## src/rtl/crossing_arbiter.sv

```systemverilog
// ---------------------------------------------------------------------------
// crossing_arbiter
//
// Round-robin arbiter for a road crossing. Three requesters (NS cars,
// pedestrians, EW cars) share the intersection and one external 4-bit
// countdown timer. Requests are latched, one requester is granted at a time,
// and each grant is walked through its timed phases by loading and enabling
// the shared timer. Everything runs on the slow (1 Hz) phase clock.
//
// Ports:
//   clk        phase clock
//   rstb       asynchronous active-low reset
//   req_ns     NS car present (level)
//   req_ew     EW car present (level)
//   req_ped    pedestrian button (level)
//   timer_out  current count of the shared countdown timer
//   timer_en   timer count enable
//   timer_load one-cycle timer load strobe
//   timer_init timer load value, meaningful while timer_load=1
//   grant      one-hot {ns, ped, ew}, 000 when nobody owns the crossing
//   phase      0=IDLE 1=GREEN 2=YELLOW 3=WALK 4=ALLRED
//   pending    latched requests {ns, ped, ew}
// ---------------------------------------------------------------------------
module crossing_arbiter #(
    parameter logic [3:0] GREEN_TIME  = 4'd5,
    parameter logic [3:0] YELLOW_TIME = 4'd2,
    parameter logic [3:0] WALK_TIME   = 4'd4,
    parameter logic [3:0] ALLRED_TIME = 4'd1
) (
    input  logic       clk,
    input  logic       rstb,
    input  logic       req_ns,
    input  logic       req_ew,
    input  logic       req_ped,
    input  logic [3:0] timer_out,
    output logic       timer_en,
    output logic       timer_load,
    output logic [3:0] timer_init,
    output logic [2:0] grant,
    output logic [2:0] phase,
    output logic [2:0] pending
);

    typedef enum logic [2:0] {
        IDLE   = 3'd0,
        GREEN  = 3'd1,
        YELLOW = 3'd2,
        WALK   = 3'd3,
        ALLRED = 3'd4
    } state_e;

    state_e     state_q, state_d;
    logic [2:0] grant_q, grant_d;
    logic [2:0] pending_q, pending_d;
    logic [1:0] lastIdx_q, lastIdx_d;
    logic       armed_q, armed_d;
    logic       timerEn_q, timerEn_d;
    logic       timerLoad_q, timerLoad_d;
    logic [3:0] timerInit_q, timerInit_d;

    logic [2:0] reqVec;
    logic [2:0] clearVec;
    logic [2:0] winOneHot;
    logic [1:0] winIdx;
    logic       winValid;
    logic       expired;

    // Bit positions follow the {ns, ped, ew} packing: 2=NS, 1=PED, 0=EW.
    assign reqVec  = {req_ns, req_ped, req_ew};
    assign expired = armed_q && (timer_out == 4'd0);

    // Round-robin pick: the service order NS->PED->EW->NS walks the bit
    // index downwards cyclically, starting just after the last one served.
    always_comb begin
        winValid = |pending_q;
        winIdx   = 2'd0;
        case (lastIdx_q)
            2'd0: begin
                if (pending_q[2])      winIdx = 2'd2;
                else if (pending_q[1]) winIdx = 2'd1;
                else                   winIdx = 2'd0;
            end
            2'd1: begin
                if (pending_q[0])      winIdx = 2'd0;
                else if (pending_q[2]) winIdx = 2'd2;
                else                   winIdx = 2'd1;
            end
            default: begin
                if (pending_q[1])      winIdx = 2'd1;
                else if (pending_q[0]) winIdx = 2'd0;
                else                   winIdx = 2'd2;
            end
        endcase
        winOneHot = 3'b001 << winIdx;
    end

    // Phase sequencing. Every change into a timed phase fires one load
    // strobe; armed drops for that first cycle because the timer still
    // shows its old count until the load lands.
    always_comb begin
        state_d     = state_q;
        grant_d     = grant_q;
        lastIdx_d   = lastIdx_q;
        clearVec    = 3'b000;
        timerLoad_d = 1'b0;
        timerInit_d = timerInit_q;

        case (state_q)
            IDLE: begin
                grant_d = 3'b000;
                if (winValid) begin
                    state_d   = (winIdx == 2'd1) ? WALK : GREEN;
                    grant_d   = winOneHot;
                    lastIdx_d = winIdx;
                    clearVec  = winOneHot;
                end
            end
            GREEN: begin
                // A green with nobody else waiting simply parks at a zero
                // timer until a competing request shows up.
                if (expired && (pending_q != 3'b000)) begin
                    state_d = YELLOW;
                end
            end
            YELLOW, WALK: begin
                if (expired) begin
                    state_d = ALLRED;
                    grant_d = 3'b000;
                end
            end
            ALLRED: begin
                if (expired) begin
                    state_d = IDLE;
                end
            end
            default: begin
                state_d = IDLE;
                grant_d = 3'b000;
            end
        endcase

        if ((state_d != state_q) && (state_d != IDLE)) begin
            timerLoad_d = 1'b1;
            case (state_d)
                GREEN:   timerInit_d = GREEN_TIME;
                YELLOW:  timerInit_d = YELLOW_TIME;
                WALK:    timerInit_d = WALK_TIME;
                default: timerInit_d = ALLRED_TIME;
            endcase
        end

        armed_d   = (state_d == state_q) && (state_q != IDLE);
        timerEn_d = (state_d != IDLE);

        // Clear beats set, and the owner of the crossing cannot re-latch.
        pending_d = (pending_q | (reqVec & ~grant_q)) & ~clearVec;
    end

    // All outputs come straight from these registers.
    always_ff @(posedge clk or negedge rstb) begin
        if (!rstb) begin
            state_q     <= IDLE;
            grant_q     <= 3'b000;
            pending_q   <= 3'b000;
            lastIdx_q   <= 2'd0;
            armed_q     <= 1'b0;
            timerEn_q   <= 1'b0;
            timerLoad_q <= 1'b0;
            timerInit_q <= 4'd0;
        end else begin
            state_q     <= state_d;
            grant_q     <= grant_d;
            pending_q   <= pending_d;
            lastIdx_q   <= lastIdx_d;
            armed_q     <= armed_d;
            timerEn_q   <= timerEn_d;
            timerLoad_q <= timerLoad_d;
            timerInit_q <= timerInit_d;
        end
    end

    assign phase      = state_q;
    assign grant      = grant_q;
    assign pending    = pending_q;
    assign timer_en   = timerEn_q;
    assign timer_load = timerLoad_q;
    assign timer_init = timerInit_q;

endmodule

```

## config.mk

```make
export PLATFORM = ihp-sg13g2
export DESIGN_NAME = crossing_arbiter
export DESIGN_NICKNAME = d
export VERILOG_FILES = /design/src/rtl/crossing_arbiter.sv
export SDC_FILE = /design/constraint.sdc
export NUM_CORES = 1
export LEC_CHECK = 0
export BUFFER_PORTS_ARGS = -buffer_cell sg13g2_buf_2
export CAP_MARGIN = 20
export CORE_AREA = 22 22 85 88
export CTS_BUF_LIST = sg13g2_buf_8 sg13g2_buf_16
export DETAILED_ROUTE_END_ITERATION = 16
export DIE_AREA = 0 0 107 110
export SLEW_MARGIN = 10
export SYNTH_ARGS = -nofsm -noshare
export SYNTH_HDL_FRONTEND = slang
export SYNTH_SLANG_ARGS = --single-unit
```

## constraint.sdc

```tcl
create_clock -name clk -period 1.13 [get_ports clk]
set_clock_uncertainty 0.2 [all_clocks]
set_input_delay 0.113 -clock clk [delete_from_list [all_inputs] [get_ports clk]]
set_output_delay 0.113 -clock clk [all_outputs]
set_load 0.02 [all_outputs]
```

After elaboration in Yosys (flattened, before gate mapping)
Index checks and enable logic that the tools add are counted.
{"block": "totals", "ff_bits": 18, "in_bits": 9, "out_inout_bits": 15, "wordCells": 61}
{"block": "op_classes", "n_eq_ne": 12, "shift": 1, "mux": 19, "bitwise_logic": 6, "reduce_logical": 15}
{"cell": "2-to-1 mux 3 bit", "count": 7}
{"cell": "one-hot mux 3 bit (3 select lines)", "count": 2}
{"cell": "equality test 3 x 2 -> 1 bit, second input constant", "count": 4}
{"cell": "2-to-1 mux 2 bit", "count": 6}
{"cell": "one-hot mux 3 bit (4 select lines)", "count": 1}
{"cell": "nonzero test 3 bit", "count": 3}
{"cell": "AND 3 bit", "count": 2}
{"cell": "equality test 3 x 1 -> 1 bit, second input constant", "count": 2}
{"cell": "NOT 3 bit", "count": 2}
{"cell": "equality test 2 x 1 -> 1 bit, second input constant", "count": 2}
{"cell": "logical AND 1 bit", "count": 4}
{"cell": "zero test 4 bit", "count": 1}
{"cell": "one-hot mux 2 bit (2 select lines)", "count": 1}
{"cell": "AND reduction 2 bit", "count": 2}
{"cell": "OR reduction 2 bit", "count": 2}
{"cell": "equality test 3 bit", "count": 1}
{"cell": "equality test 3 bit, second input constant", "count": 1}
{"cell": "zero test 3 bit", "count": 1}
{"cell": "inequality test 3 bit", "count": 1}
{"cell": "bitwise OR 3 bit", "count": 1}
{"cell": "OR reduction 3 bit", "count": 1}
{"cell": "left shift 1 x 2 -> 3 bit, first input constant", "count": 1}
{"cell": "zero test 2 bit", "count": 1}
{"cell": "2-to-1 mux 1 bit", "count": 2}
{"cell": "2 further kinds", "count": 2}

Depth between registers and ports, before layout
Gate-level depths: netlist (run 1).
{"block": "logic_depth", "depth_word": 10, "ltp_mapped": 4, "depth_no_buf": 4}

Worst setup path after synthesis (run 1)
No wires, ideal clock.
{"block": "synth_path", "path_kind": "register to register", "from": "register pending_q[0], in the netlist pending[0]", "to": "register grant_q[1], in the netlist grant[1]", "arrival_time_ns": 0.790, "t_required_ns": 0.811, "path_slack_ns": 0.021, "stages_incl_launch_ff": 5, "n_path_buf": 0, "cell_sequence": "dfrbpq_1 > nor3_1 > or4_1 > a21oi_1 > a21o_1"}
{"block": "synth_between", "elab_chain_cells": 6}
{"element": "from (decl)", "line_no": "54", "text": "logic [2:0] pending_q, pending_d;"}
{"element": "from (signal assigned)", "line_no": "173", "text": "pending_q <= pending_d;"}
{"element": "2-to-1 mux 2 bit", "line_no": "90", "text": "else if (pending_q[0]) winIdx = 2'd0;"}
{"element": "2-to-1 mux 2 bit", "line_no": "89", "text": "if (pending_q[1]) winIdx = 2'd1;"}
{"element": "one-hot mux 2 bit (2 select lines)", "line_no": "77", "text": "case (lastIdx_q)"}
{"element": "left shift 1 x 2 -> 3 bit", "line_no": "94", "text": "winOneHot = 3'b001 << winIdx;"}
{"element": "2-to-1 mux 3 bit *", "line_no": "111", "text": "if (winValid) begin"}
{"element": "one-hot mux 3 bit (3 select lines) *", "line_no": "108", "text": "case (state_q)"}
{"element": "to (signal assigned)", "line_no": "172", "text": "grant_q <= grant_d;"}
{"element": "to (decl)", "line_no": "53", "text": "logic [2:0] grant_q, grant_d;"}
Mark *: on every way between the ends. The rest lies on a longest branch, timed or not.
A chain may end at the register's enable or synchronous reset.

Worst setup path in the final report (run 1)
{"block": "layout_path", "from": "register pending_q[1], in the netlist pending[1]", "to": "register grant_q[0], in the netlist grant[0]"}
{"block": "layout_between", "elab_chain_cells": 6}
{"element": "2-to-1 mux 1 bit", "line_no": "80", "text": "else if (pending_q[1]) winIdx = 2'd1;"}
{"element": "2-to-1 mux 2 bit", "line_no": "79", "text": "if (pending_q[2]) winIdx = 2'd2;"}
{"element": "one-hot mux 2 bit (2 select lines)", "line_no": "77"}
{"element": "left shift 1 x 2 -> 3 bit", "line_no": "94"}
{"element": "2-to-1 mux 3 bit *", "line_no": "111"}
{"element": "one-hot mux 3 bit (3 select lines) *", "line_no": "108"}
Marked as above.

==> impl_metrics.py, run 1 <==
metrics = {
    "synth": {
        "synth-seq-area-share": 0.554,
        "ys_ff_latch": 17,
        "syn_nets": 98,
        "synth_area_um2": 1500,
        "syn_inst": 89,
        "ys_top_cells_by_area": "dfrbpq_1, a21oi_1, a21o_1",
        "yosysUniqueCellTypes": 24,
        "yosysWarnings": 1,
        "synth.avg_cell_area_um2": 16.9,
        "synth_top_area_share": 0.554,
        "yosysTopAreaCell": "dfrbpq_1",
    },
    "place": {
        "routabilityCongestion": 0.481,
        "detailed_place_hpwl_mm": 2.44,
        "io_buffer_count": 22,
        "pre_cts_ws_ns": -0.0170,
        "dpl-instance-area_um2": 1790,
    },
    "worst_setup_path": {
        "critPathArrivalTime_ns": 0.92,
        "critPathRequiredTime_ns": 0.95,
        "critPathMaxFanout": 5,
        "crit_path_end_kind": "register",
        "cp_slowest_stage_delay_ns": 0.29,
        "slowest_stage": "or4_1",
        "startpoint_type": "register",
        "crit_chain": "nor3_1, or4_1, a21oi_1, a21o_1",
        "worstSetupPathType": "register to register",
    },
    "clock_tree": {
        "cts_root_buffer": "buf_8",
        "clk-insertion-delay-late_ns": 0.14,
        "cts_tree": "built",
        "cts_setup_buffers": 0,
        "cts-buffers-inserted": 5,
        "clkTransAtPathRegs_ns": 0.03,
        "clock-sinks": 17,
        "clock_path_buffers": 2,
        "h-tree-depth": 2,
    },
    "cells_and_area": {
        "layout_commonest_cell": "buf_2",
        "nNetsFinal": 142,
        "antenna_cells": 0,
        "mostFrequentLayoutCells": "buf_2, dfrbpq_1, a21oi_1, buf_1, nor2_1",
        "fin_area_um2": 2020,
        "synthToLayoutAreaGrowth_pct": 34.3,
        "layout-drive-gt1-share": 0.276,
        "postLayoutCoreUtil": 0.499,
    },
    "timing": {
        "setup_viol": 0,
        "whs_ns": 0.0887,
        "final_hold_viol_count": 0,
        "setup_slack_ns": 0.0335,
        "worst_pin_slew_ns": 0.229,
        "rsz0062_at_grt": "yes",
        "slew_headroom": 0.909,
        "layout_min_cycle_time_ns": 1.10,
        "final_max_slew_viol_count": 0,
        "timing.final.crit_share": 0.970,
        "timing.fmax_mhz": 912,
        "drv_fanout": 0,
        "fin_tns_setup_ns": 0,
    },
    "grt": {
        "grt-ovfl-total": 0,
        "grt_start_max_net_pins": 9,
        "grt_pass1_vias": 765,
        "antenna_found_initial": 0,
        "grt_pass1_wl_mm": 4.99,
        "grt_use_total": 0.0412,
    },
    "floorplanning": {
        "die_h_um": 110,
        "num_io_pins": 24,
        "initial_core_util": 0.372,
        "core_region_area_um2": 4040,
        "nWellTaps": 0,
        "die_area_um2": 11800,
        "die-width_um": 107,
        "num_rows": 17,
    },
    "detailed_routing": {
        "viasPerCell": 5.86,
        "drtPass1Iterations": 4,
        "wl_per_cell_um": 23.0,
        "drt-total-wl_mm": 3.08,
        "drt-initial-drc-count": 81,
        "drc_errors": 0,
        "dr_total_vias": 785,
        "postRouteAntennaNets": 0,
    },
    "hold_path": {
        "holdCritPathClass": "register to register",
    },
    "run": {
        "max-cap-violations": 0,
    },
    "power": {
        "powerDensity_nw_per_um2": 1180,
        "irDropWorstVdd_uv": 8420,
        "leakagePower_uw": 0.135,
    },
    "run_status": {
        "run_status": "complete, no violations",
    },
}
-- critical path: cells and delay by family (launching register included) --
| kind | cells | cell delay [ns] |
|---|---|---|
| AO/OA/AOI/OAI | 2 | 0.23 |
| flip-flops | 1 | 0.20 |
| AND/OR/NAND/NOR | 2 | 0.35 |
-- layer usage --
| layer | vias up | routed length [µm] | track usage |
|---|---|---|---|
| Metal5 | - | 0 | 0 |
| Metal4 | 0 | 89 | 0.000817 |
| Metal2 | 359 | 1690 | 0.109 |
| Metal3 | 17 | 1300 | 0.0602 |
| Metal1 | 409 | - | - |
-- cells in the mapped netlist, drive strengths merged --
cell type  instances
a21o               7
a21oi             13
a221oi             1
a22oi              1
and2               4
buf                2
dfrbpq            17
inv                5
nand2              5
nand2b             5
nand3              2
nor2              10
nor2b              1
nor3               2
nor4               2
o21ai              6
or2                2
or3                1
or4                1
tielo              1
xnor2              1
-- worst paths after layout --
path | from | end | slack [ns] | cells past startpoint
setup / recovery | pending[1] | grant[0] | 0.03 | 4
hold / removal | timer_init[1] | timer_init[1] | 0.09 | 2
setup reg to reg | pending[1] | grant[0] | 0.03 | 4
hold reg to reg | timer_init[1] | timer_init[1] | 0.09 | 2
max in group asynchronous | rstb | pending[2] | 0.14 | 3
min in group asynchronous | rstb | phase[0] | 0.31 | 2
-- through the flow --
stage | total power (µW) | instances
after floorplan | 1570 | 89
after global placement | 1830 | 122
after CTS | 2370 | 134
after detailed placement | 1840 | 122
final | 2370 | 134
after global routing | 2520 | 134
-- flip-flops by register name, indices dropped and copies added, names as in the netlist --
signal and cells:
timer_en 1, armed_q 1, timer_init 3, timer_load 1
phase 3, grant 3, pending 3, lastIdx_q 2
-- layout make-up --
class / count / area [µm²]
clock inverter: 3 / 16.3
tie: 1 / 7.26
timing repair buffer: 39 / 368
multi-input combinational: 64 / 644
clock buffer: 5 / 118
sequential: 17 / 836
fill: 251 / 2020
inverter: 5 / 27.2
-- logic make-up (layout without fill, tap and decap cells) --
logic type / after synthesis / after routing / share of synthesized area
and+or+nand+nor: 35 / 35 / 0.211
buffers and inverters: 7 / 52 / 0.0290
xor gates and xnor gates: 1 / 1 / 0.00966
AOI/OAI and AO/OA: 28 / 28 / 0.191
other: 1 / 1 / 0.00483
DFF: 17 / 17 / 0.554
-- where the power goes --
group / internal [µW] / switching [µW] / total, µW
Combinational: 299 / 346 / 645
Clock: 333 / 176 / 509
Sequential: 1090 / 130 / 1220
Total: 1720 / 651 / 2370
-- timing repair --
item                                    4_1_cts  5_1_grt
endpoints found under the setup margin        0       12
endpoints found under the hold margin         4        0
hold buffers                                  4        0
resized for setup                             0        6
(Power assumes the default switching activity.)
==> run 2: changes to the inputs <==
--- a/config.mk
+++ b/config.mk
@@ -5,13 +5,14 @@
 export SDC_FILE = /design/constraint.sdc
 export NUM_CORES = 1
 export LEC_CHECK = 0
+export ABC_AREA = 1
 export BUFFER_PORTS_ARGS = -buffer_cell sg13g2_buf_2
 export CAP_MARGIN = 20
-export CORE_AREA = 22 22 85 88
+export CORE_AREA = 20 20 83 86
 export CTS_BUF_LIST = sg13g2_buf_8 sg13g2_buf_16
 export DETAILED_ROUTE_END_ITERATION = 16
-export DIE_AREA = 0 0 107 110
-export SLEW_MARGIN = 10
+export DIE_AREA = 0 0 103 106
+export SLEW_MARGIN = 5
 export SYNTH_ARGS = -nofsm -noshare
 export SYNTH_HDL_FRONTEND = slang
 export SYNTH_SLANG_ARGS = --single-unit
==> impl_metrics.py, run 2 <==
metrics = {
    "floorplanning": {
        "die_h_um": 106,
        "num_rows": 16,
        "num_io_pins": 24,
        "core_region_area_um2": 3770,
        "die_area_um2": 10900,
        "die-width_um": 103,
        "initial_core_util": 0.400,
        "nWellTaps": 0,
    },
    "hold_path": {
        "holdCritPathClass": "register to register",
    },
    "detailed_routing": {
        "drt-total-wl_mm": 3.05,
        "drc_errors": 0,
        "dr_total_vias": 781,
        "wl_per_cell_um": 19.2,
        "drtPass1Iterations": 3,
        "postRouteAntennaNets": 0,
        "drt-initial-drc-count": 34,
        "viasPerCell": 4.91,
    },
    "synth": {
        "synth-seq-area-share": 0.552,
        "synth_xor_area_frac": 0,
        "synthMuxAreaShare": 0,
        "ys_ff_latch": 17,
        "synth_comb_area_leader": "simple AND/OR/NAND/NOR gates",
        "synth_ff_type": "dfrbpq_1",
        "synth_top_area_share": 0.552,
        "yosysUniqueCellTypes": 21,
        "synth.avg_cell_area_um2": 15.2,
        "synth_compound_area_frac": 0.0878,
        "yosysTopAreaCell": "dfrbpq_1",
        "synth_common_cells": "dfrbpq_1, inv_1, nand2_1",
        "synth_simple_gate_area_frac": 0.265,
        "syn_nets": 108,
        "synth_area_um2": 1510,
        "yosysWarnings": 1,
        "ys_top_cells_by_area": "dfrbpq_1, nand2_1, inv_1",
        "syn_inst": 99,
    },
    "cells_and_area": {
        "layout-drive-gt1-share": 0.377,
        "mostFrequentLayoutCells": "buf_2, buf_1, inv_1",
        "seqCellArea_um2": 844,
        "antenna_cells": 0,
        "multi_input_area_um2": 568,
        "synthToLayoutAreaGrowth_pct": 43.7,
        "nNetsFinal": 167,
        "final_cell_count_no_fill": 159,
        "num-fill-cells": 223,
    },
    "grt": {
        "grt_pass1_vias": 851,
        "grt_pass1_wl_mm": 4.87,
        "grt-ovfl-total": 0,
        "grt_start_max_net_pins": 9,
        "antenna_found_initial": 0,
        "grt_use_total": 0.0424,
    },
    "timing": {
        "final_hold_viol_count": 0,
        "slew_headroom": 0.908,
        "rsz0062_at_grt": "yes",
        "drv_fanout": 0,
        "layout_min_cycle_time_ns": 1.22,
        "worst_pin_slew_ns": 0.232,
        "timing.final.crit_share": 1.08,
        "timing.fmax_mhz": 821,
        "setup_viol": 7,
        "setup_slack_ns": -0.0873,
        "final_max_slew_viol_count": 0,
    },
    "clock_tree": {
        "clock_path_buffers": 2,
        "clk-insertion-delay-late_ns": 0.14,
        "cts_root_buffer": "buf_8",
        "cts-buffers-inserted": 5,
        "clkTransAtPathRegs_ns": 0.03,
        "clock-sinks": 17,
        "h-tree-depth": 2,
        "cts_tree": "built",
    },
    "worst_setup_path": {
        "crit_path_end_kind": "register",
        "r2r_setup_slack_ns": -0.09,
        "critical_path_buf_inv_count": 3,
        "critPathRequiredTime_ns": 0.96,
        "cp_slowest_stage_delay_ns": 0.17,
        "cp_top_family": "simple AND/OR/NAND/NOR gates",
        "critPathArrivalTime_ns": 1.04,
        "worstSetupPathType": "register to register",
        "startpoint_type": "register",
        "path_common_cell": "nand2_2",
        "slowest_stage": "dfrbpq_1",
        "crit_chain": "nand2b_1, nor2_2, inv_1, nand2_2, nand2_1, nor2b_2, nand2_2, nand2_2, buf_1, inv_1",
        "critPathMaxFanout": 4,
    },
    "place": {
        "io_buffer_count": 22,
        "routabilityCongestion": 0.478,
        "detailed_place_hpwl_mm": 2.33,
        "dp_cells": 139,
    },
    "power": {
        "irDropWorstVdd_uv": 8080,
        "powerDensity_nw_per_um2": 1250,
        "leakagePower_uw": 0.112,
        "finalPower_uw": 2710,
    },
    "run_status": {
        "run_status": "complete, but fails checks",
        "violations": "negative setup slack",
    },
    "run": {
        "max-cap-violations": 0,
    },
}
==> run 2: cell types whose count changed in the layout (fill, tap and decap cells not counted), sizes merged, moves of 3 or more <==
cell | previous run | this run
inv | 8 | 24
buf | 40 | 54
nand2 | 5 | 19
a21o | 7 | 1
a21oi | 13 | 7
nor2b | 1 | 5
and2 | 4 | 1
nand2b | 5 | 2
nand3 | 2 | 5
==> run 2: final cells by class <==
class	instances	share of cell area
inverters	21	0.0611
multi-input cells	59	0.262
clock buffers	5	0.0544
clock inverters	3	0.00754
flip-flops and latches	17	0.389
tie cells	1	0.00335
repair buffers	53	0.222
==> run 2: power by group <==
group | switching (µW) | internal (µW)
registers | 83.8 | 1140
logic | 544 | 441
clock network | 172 | 333
==> run 2: kinds of logic after synthesis <==
family,count (synthesis)
buf+inv,22
flops,17
other cells,1
simple gates,45
compound gates,14
==> run 2: per-layer routing <==
metal | track usage | wire length (µm) | up-vias
Metal5 | 0 | 0 | -
Metal4 | 0 | 31 | 0
Metal3 | 0.0658 | 1280 | 6
Metal2 | 0.110 | 1740 | 337
Metal1 | - | - | 438
==> run 2: through the flow <==
step	worst slack (ns)	util	hold WS, ns	TNS (ns)	area, µm²
2_1_floorplan	-0.00259	-	0.0100	-0.00731	1530
3_3_place_gp	-0.0579	0.493	0.0800	-0.165	1860
3_5_place_dp	-0.0923	0.493	0.0876	-0.277	1860
4_1_cts	-0.0485	0.553	0.0959	-0.131	2090
5_1_grt	-0.208	0.574	0.112	-1.43	2170
6_report	-0.0873	0.574	0.0931	-0.348	2170
==> run 2: worst reg2reg max path, stage by stage (launching register included) <==
cell and delay (ns):
dfrbpq_1 0.17, nand2b_1 0.09, nor2_2 0.13, inv_1 0.06, nand2_2 0.05, nand2_1 0.07, nor2b_2 0.09, nand2_2 0.09
nand2_2 0.06, buf_1 0.08, inv_1 0.03
==> run 2: path summary, 6_finish.rpt <==
kind / start / endpoint / depth (start not counted)
min in group asynchronous: rstb / timer_init[2] / 2
max in group asynchronous: rstb / armed_q / 3
worst max-delay path: armed_q / timer_load / 10
worst min-delay path: timer_init[2] / timer_init[2] / 2
worst min register to register: timer_init[2] / timer_init[2] / 2
worst max register to register: armed_q / timer_load / 10
==> run 2: repair_timing <==
item,4_1_cts,5_1_grt
setup buffers,2,7
hold buffers,4,0
pin swaps,2,7
hold endpoints to repair,4,0
endpoints found under the setup margin,7,12
resized for setup,4,7
==> run 3: changes to the inputs <==
--- a/config.mk
+++ b/config.mk
@@ -6,12 +6,12 @@
 export NUM_CORES = 1
 export LEC_CHECK = 0
 export ABC_AREA = 1
-export BUFFER_PORTS_ARGS = -buffer_cell sg13g2_buf_2
 export CAP_MARGIN = 20
 export CORE_AREA = 20 20 83 86
 export CTS_BUF_LIST = sg13g2_buf_8 sg13g2_buf_16
 export DETAILED_ROUTE_END_ITERATION = 16
 export DIE_AREA = 0 0 103 106
+export DONT_BUFFER_PORTS = 1
 export SLEW_MARGIN = 5
 export SYNTH_ARGS = -nofsm -noshare
 export SYNTH_HDL_FRONTEND = slang
==> impl_metrics.py, run 3 (synthesis gave the netlist of run 2 again) <==
metrics = {
    "detailed_routing": {
        "drt-initial-drc-count": 43,
        "drc_errors": 0,
        "metal2Wirelength_mm": 1.80,
        "route.metal3.wl_mm": 1.25,
        "drtPass1Iterations": 4,
        "viasPerCell": 5.15,
        "postRouteAntennaNets": 0,
        "wl_metal4_um": 39,
        "wl_per_cell_um": 21.4,
        "drt-total-wl_mm": 3.09,
        "dr_total_vias": 741,
    },
    "clock_tree": {
        "cts-buffers-inserted": 5,
        "h-tree-depth": 2,
        "clk-insertion-delay-late_ns": 0.14,
        "cts_tree": "built",
        "cts_root_buffer": "buf_8",
        "clock_path_buffers": 2,
        "clkTransAtPathRegs_ns": 0.02,
        "clock-sinks": 17,
    },
    "timing": {
        "timing.final.crit_share": 1.04,
        "setup_viol": 4,
        "drv_fanout": 0,
        "setup_slack_ns": -0.0417,
        "final_max_slew_viol_count": 0,
        "rsz0062_at_grt": "yes",
        "timing.fmax_mhz": 853,
        "worst_pin_slew_ns": 0.139,
        "layout_min_cycle_time_ns": 1.17,
        "whs_ns": 0.0775,
        "final_hold_viol_count": 0,
        "slew_headroom": 0.945,
    },
    "grt": {
        "grt_pass1_wl_mm": 4.54,
        "grt_pass1_vias": 751,
        "grt_use_total": 0.0395,
        "grt-ovfl-total": 0,
        "antenna_found_initial": 0,
        "grt_start_max_net_pins": 18,
    },
    "power": {
        "internal-power_uw": 1820,
        "seq_power_share": 0.500,
        "p_clk_frac": 0.192,
        "finalPower_uw": 2590,
        "p_comb_frac": 0.308,
        "switchingPower_uw": 770,
        "switching_share": 0.297,
        "leakagePower_uw": 0.120,
        "powerDensity_nw_per_um2": 1280,
        "irDropWorstVdd_uv": 10900,
    },
    "place": {
        "detailed_place_hpwl_mm": 2.23,
        "io_buffer_count": 0,
        "routabilityCongestion": 0.479,
    },
    "floorplanning": {
        "num_io_pins": 24,
        "initial_core_util": 0.400,
        "nWellTaps": 0,
        "die_h_um": 106,
        "die-width_um": 103,
        "core_region_area_um2": 3770,
        "die_area_um2": 10900,
        "num_rows": 16,
    },
    "run_status": {
        "violations": "negative setup slack",
        "run_status": "complete, but fails checks",
    },
    "worst_setup_path": {
        "cp_top_family": "simple AND/OR/NAND/NOR gates",
        "worstSetupPathType": "register to register",
        "crit_chain": "inv_2, nand3_1, nor2b_2, nand2_2, nor2b_2, nand2_2, nand2_2, nand2_1, nand2_1",
        "r2r-start": "phase[1]",
        "slowest_stage": "dfrbpq_2",
        "path_common_cell": "nand2_2",
        "r2r_cells": 9,
        "critPathRequiredTime_ns": 0.95,
        "critPathArrivalTime_ns": 0.99,
        "cp-startpoint": "phase[1]",
        "crit_path_end_kind": "register",
        "cp_slowest_stage_delay_ns": 0.20,
        "cp.depth": 9,
        "critPathMaxFanout": 4,
        "startpoint_type": "register",
        "critical_path_buf_inv_count": 1,
    },
    "cells_and_area": {
        "nNetsFinal": 152,
        "synthToLayoutAreaGrowth_pct": 34.4,
        "antenna_cells": 0,
        "layout_commonest_cell": "buf_1",
        "mostFrequentLayoutCells": "buf_1, inv_1, nand2_1, dfrbpq_1, nand2_2",
        "layout-drive-gt1-share": 0.292,
    },
    "run": {
        "max-cap-violations": 0,
    },
    "hold_path": {
        "holdCritPathClass": "input pin to register",
        "worstHoldPathCells": 6,
        "hp-start": "timer_out[0]",
    },
}
run 3: power by group through the flow:
stage / sequential (µW) / combinational [µW] / clock, µW
6_report: 1290 / 798 / 498
5_1_grt: 1320 / 905 / 528
4_1_cts: 1290 / 739 / 506
3_5_place_dp: 1300 / 688 / 0
3_3_place_gp: 1300 / 677 / 0
2_1_floorplan: 1320 / 402 / 0
run 3: routing by layer:
metal   share of wire  vias up  GRT usage
Metal5              0        -          0
Metal4          0.013        0          0
Metal3           0.40       11     0.0569
Metal2           0.58      321      0.109
Metal1              -      409          -
run 3: worst paths after layout:
check	end	slack, ns
setup reg to reg	timer_init[0]	-0.04
setup / recovery	timer_init[0]	-0.04
hold / removal	phase[2]	0.08
max in group asynchronous	grant[1]	0.06
hold reg to reg	lastIdx_q[0]	0.12
min in group asynchronous	timer_init[0]	0.34
run 3: per-stage QoR:
| stage | TNS, ns | worst slack (ns) | area, µm² | instances | utilization |
|---|---|---|---|---|---|
| 2_1_floorplan | -0.00731 | -0.00259 | 1530 | 99 | - |
| 3_3_place_gp | -0.186 | -0.0612 | 1680 | 120 | 0.446 |
| 3_5_place_dp | -0.311 | -0.0853 | 1680 | 120 | 0.446 |
| 4_1_cts | -0.222 | -0.0721 | 1920 | 135 | 0.509 |
| 5_1_grt | -0.798 | -0.118 | 2030 | 144 | 0.537 |
| 6_report | -0.112 | -0.0417 | 2030 | 144 | 0.537 |
run 3: cell type report:
cell class	instances	area (µm²)
Fill cell	221	1750
Clock inverter	3	16.3
Multi-Input combinational cell	59	577
Inverter	21	129
Clock buffer	5	118
Timing Repair Buffer	38	334
Sequential cell	17	846
Tie cell	1	7.26
run 3: worst min-delay path, stage by stage:
cell,delay [ns]
nor2_1,0.03
nand2_2,0.03
nor3_1,0.04
nor2_2,0.07
buf_1,0.07
inv_1,0.03
run 3: repair_timing:
action,in CTS,in global routing
gates resized for setup,4,12
setup endpoints to repair,10,21
setup buffers,3,7
hold buffers,4,0
hold endpoints to repair,20,0
pin swaps,4,5
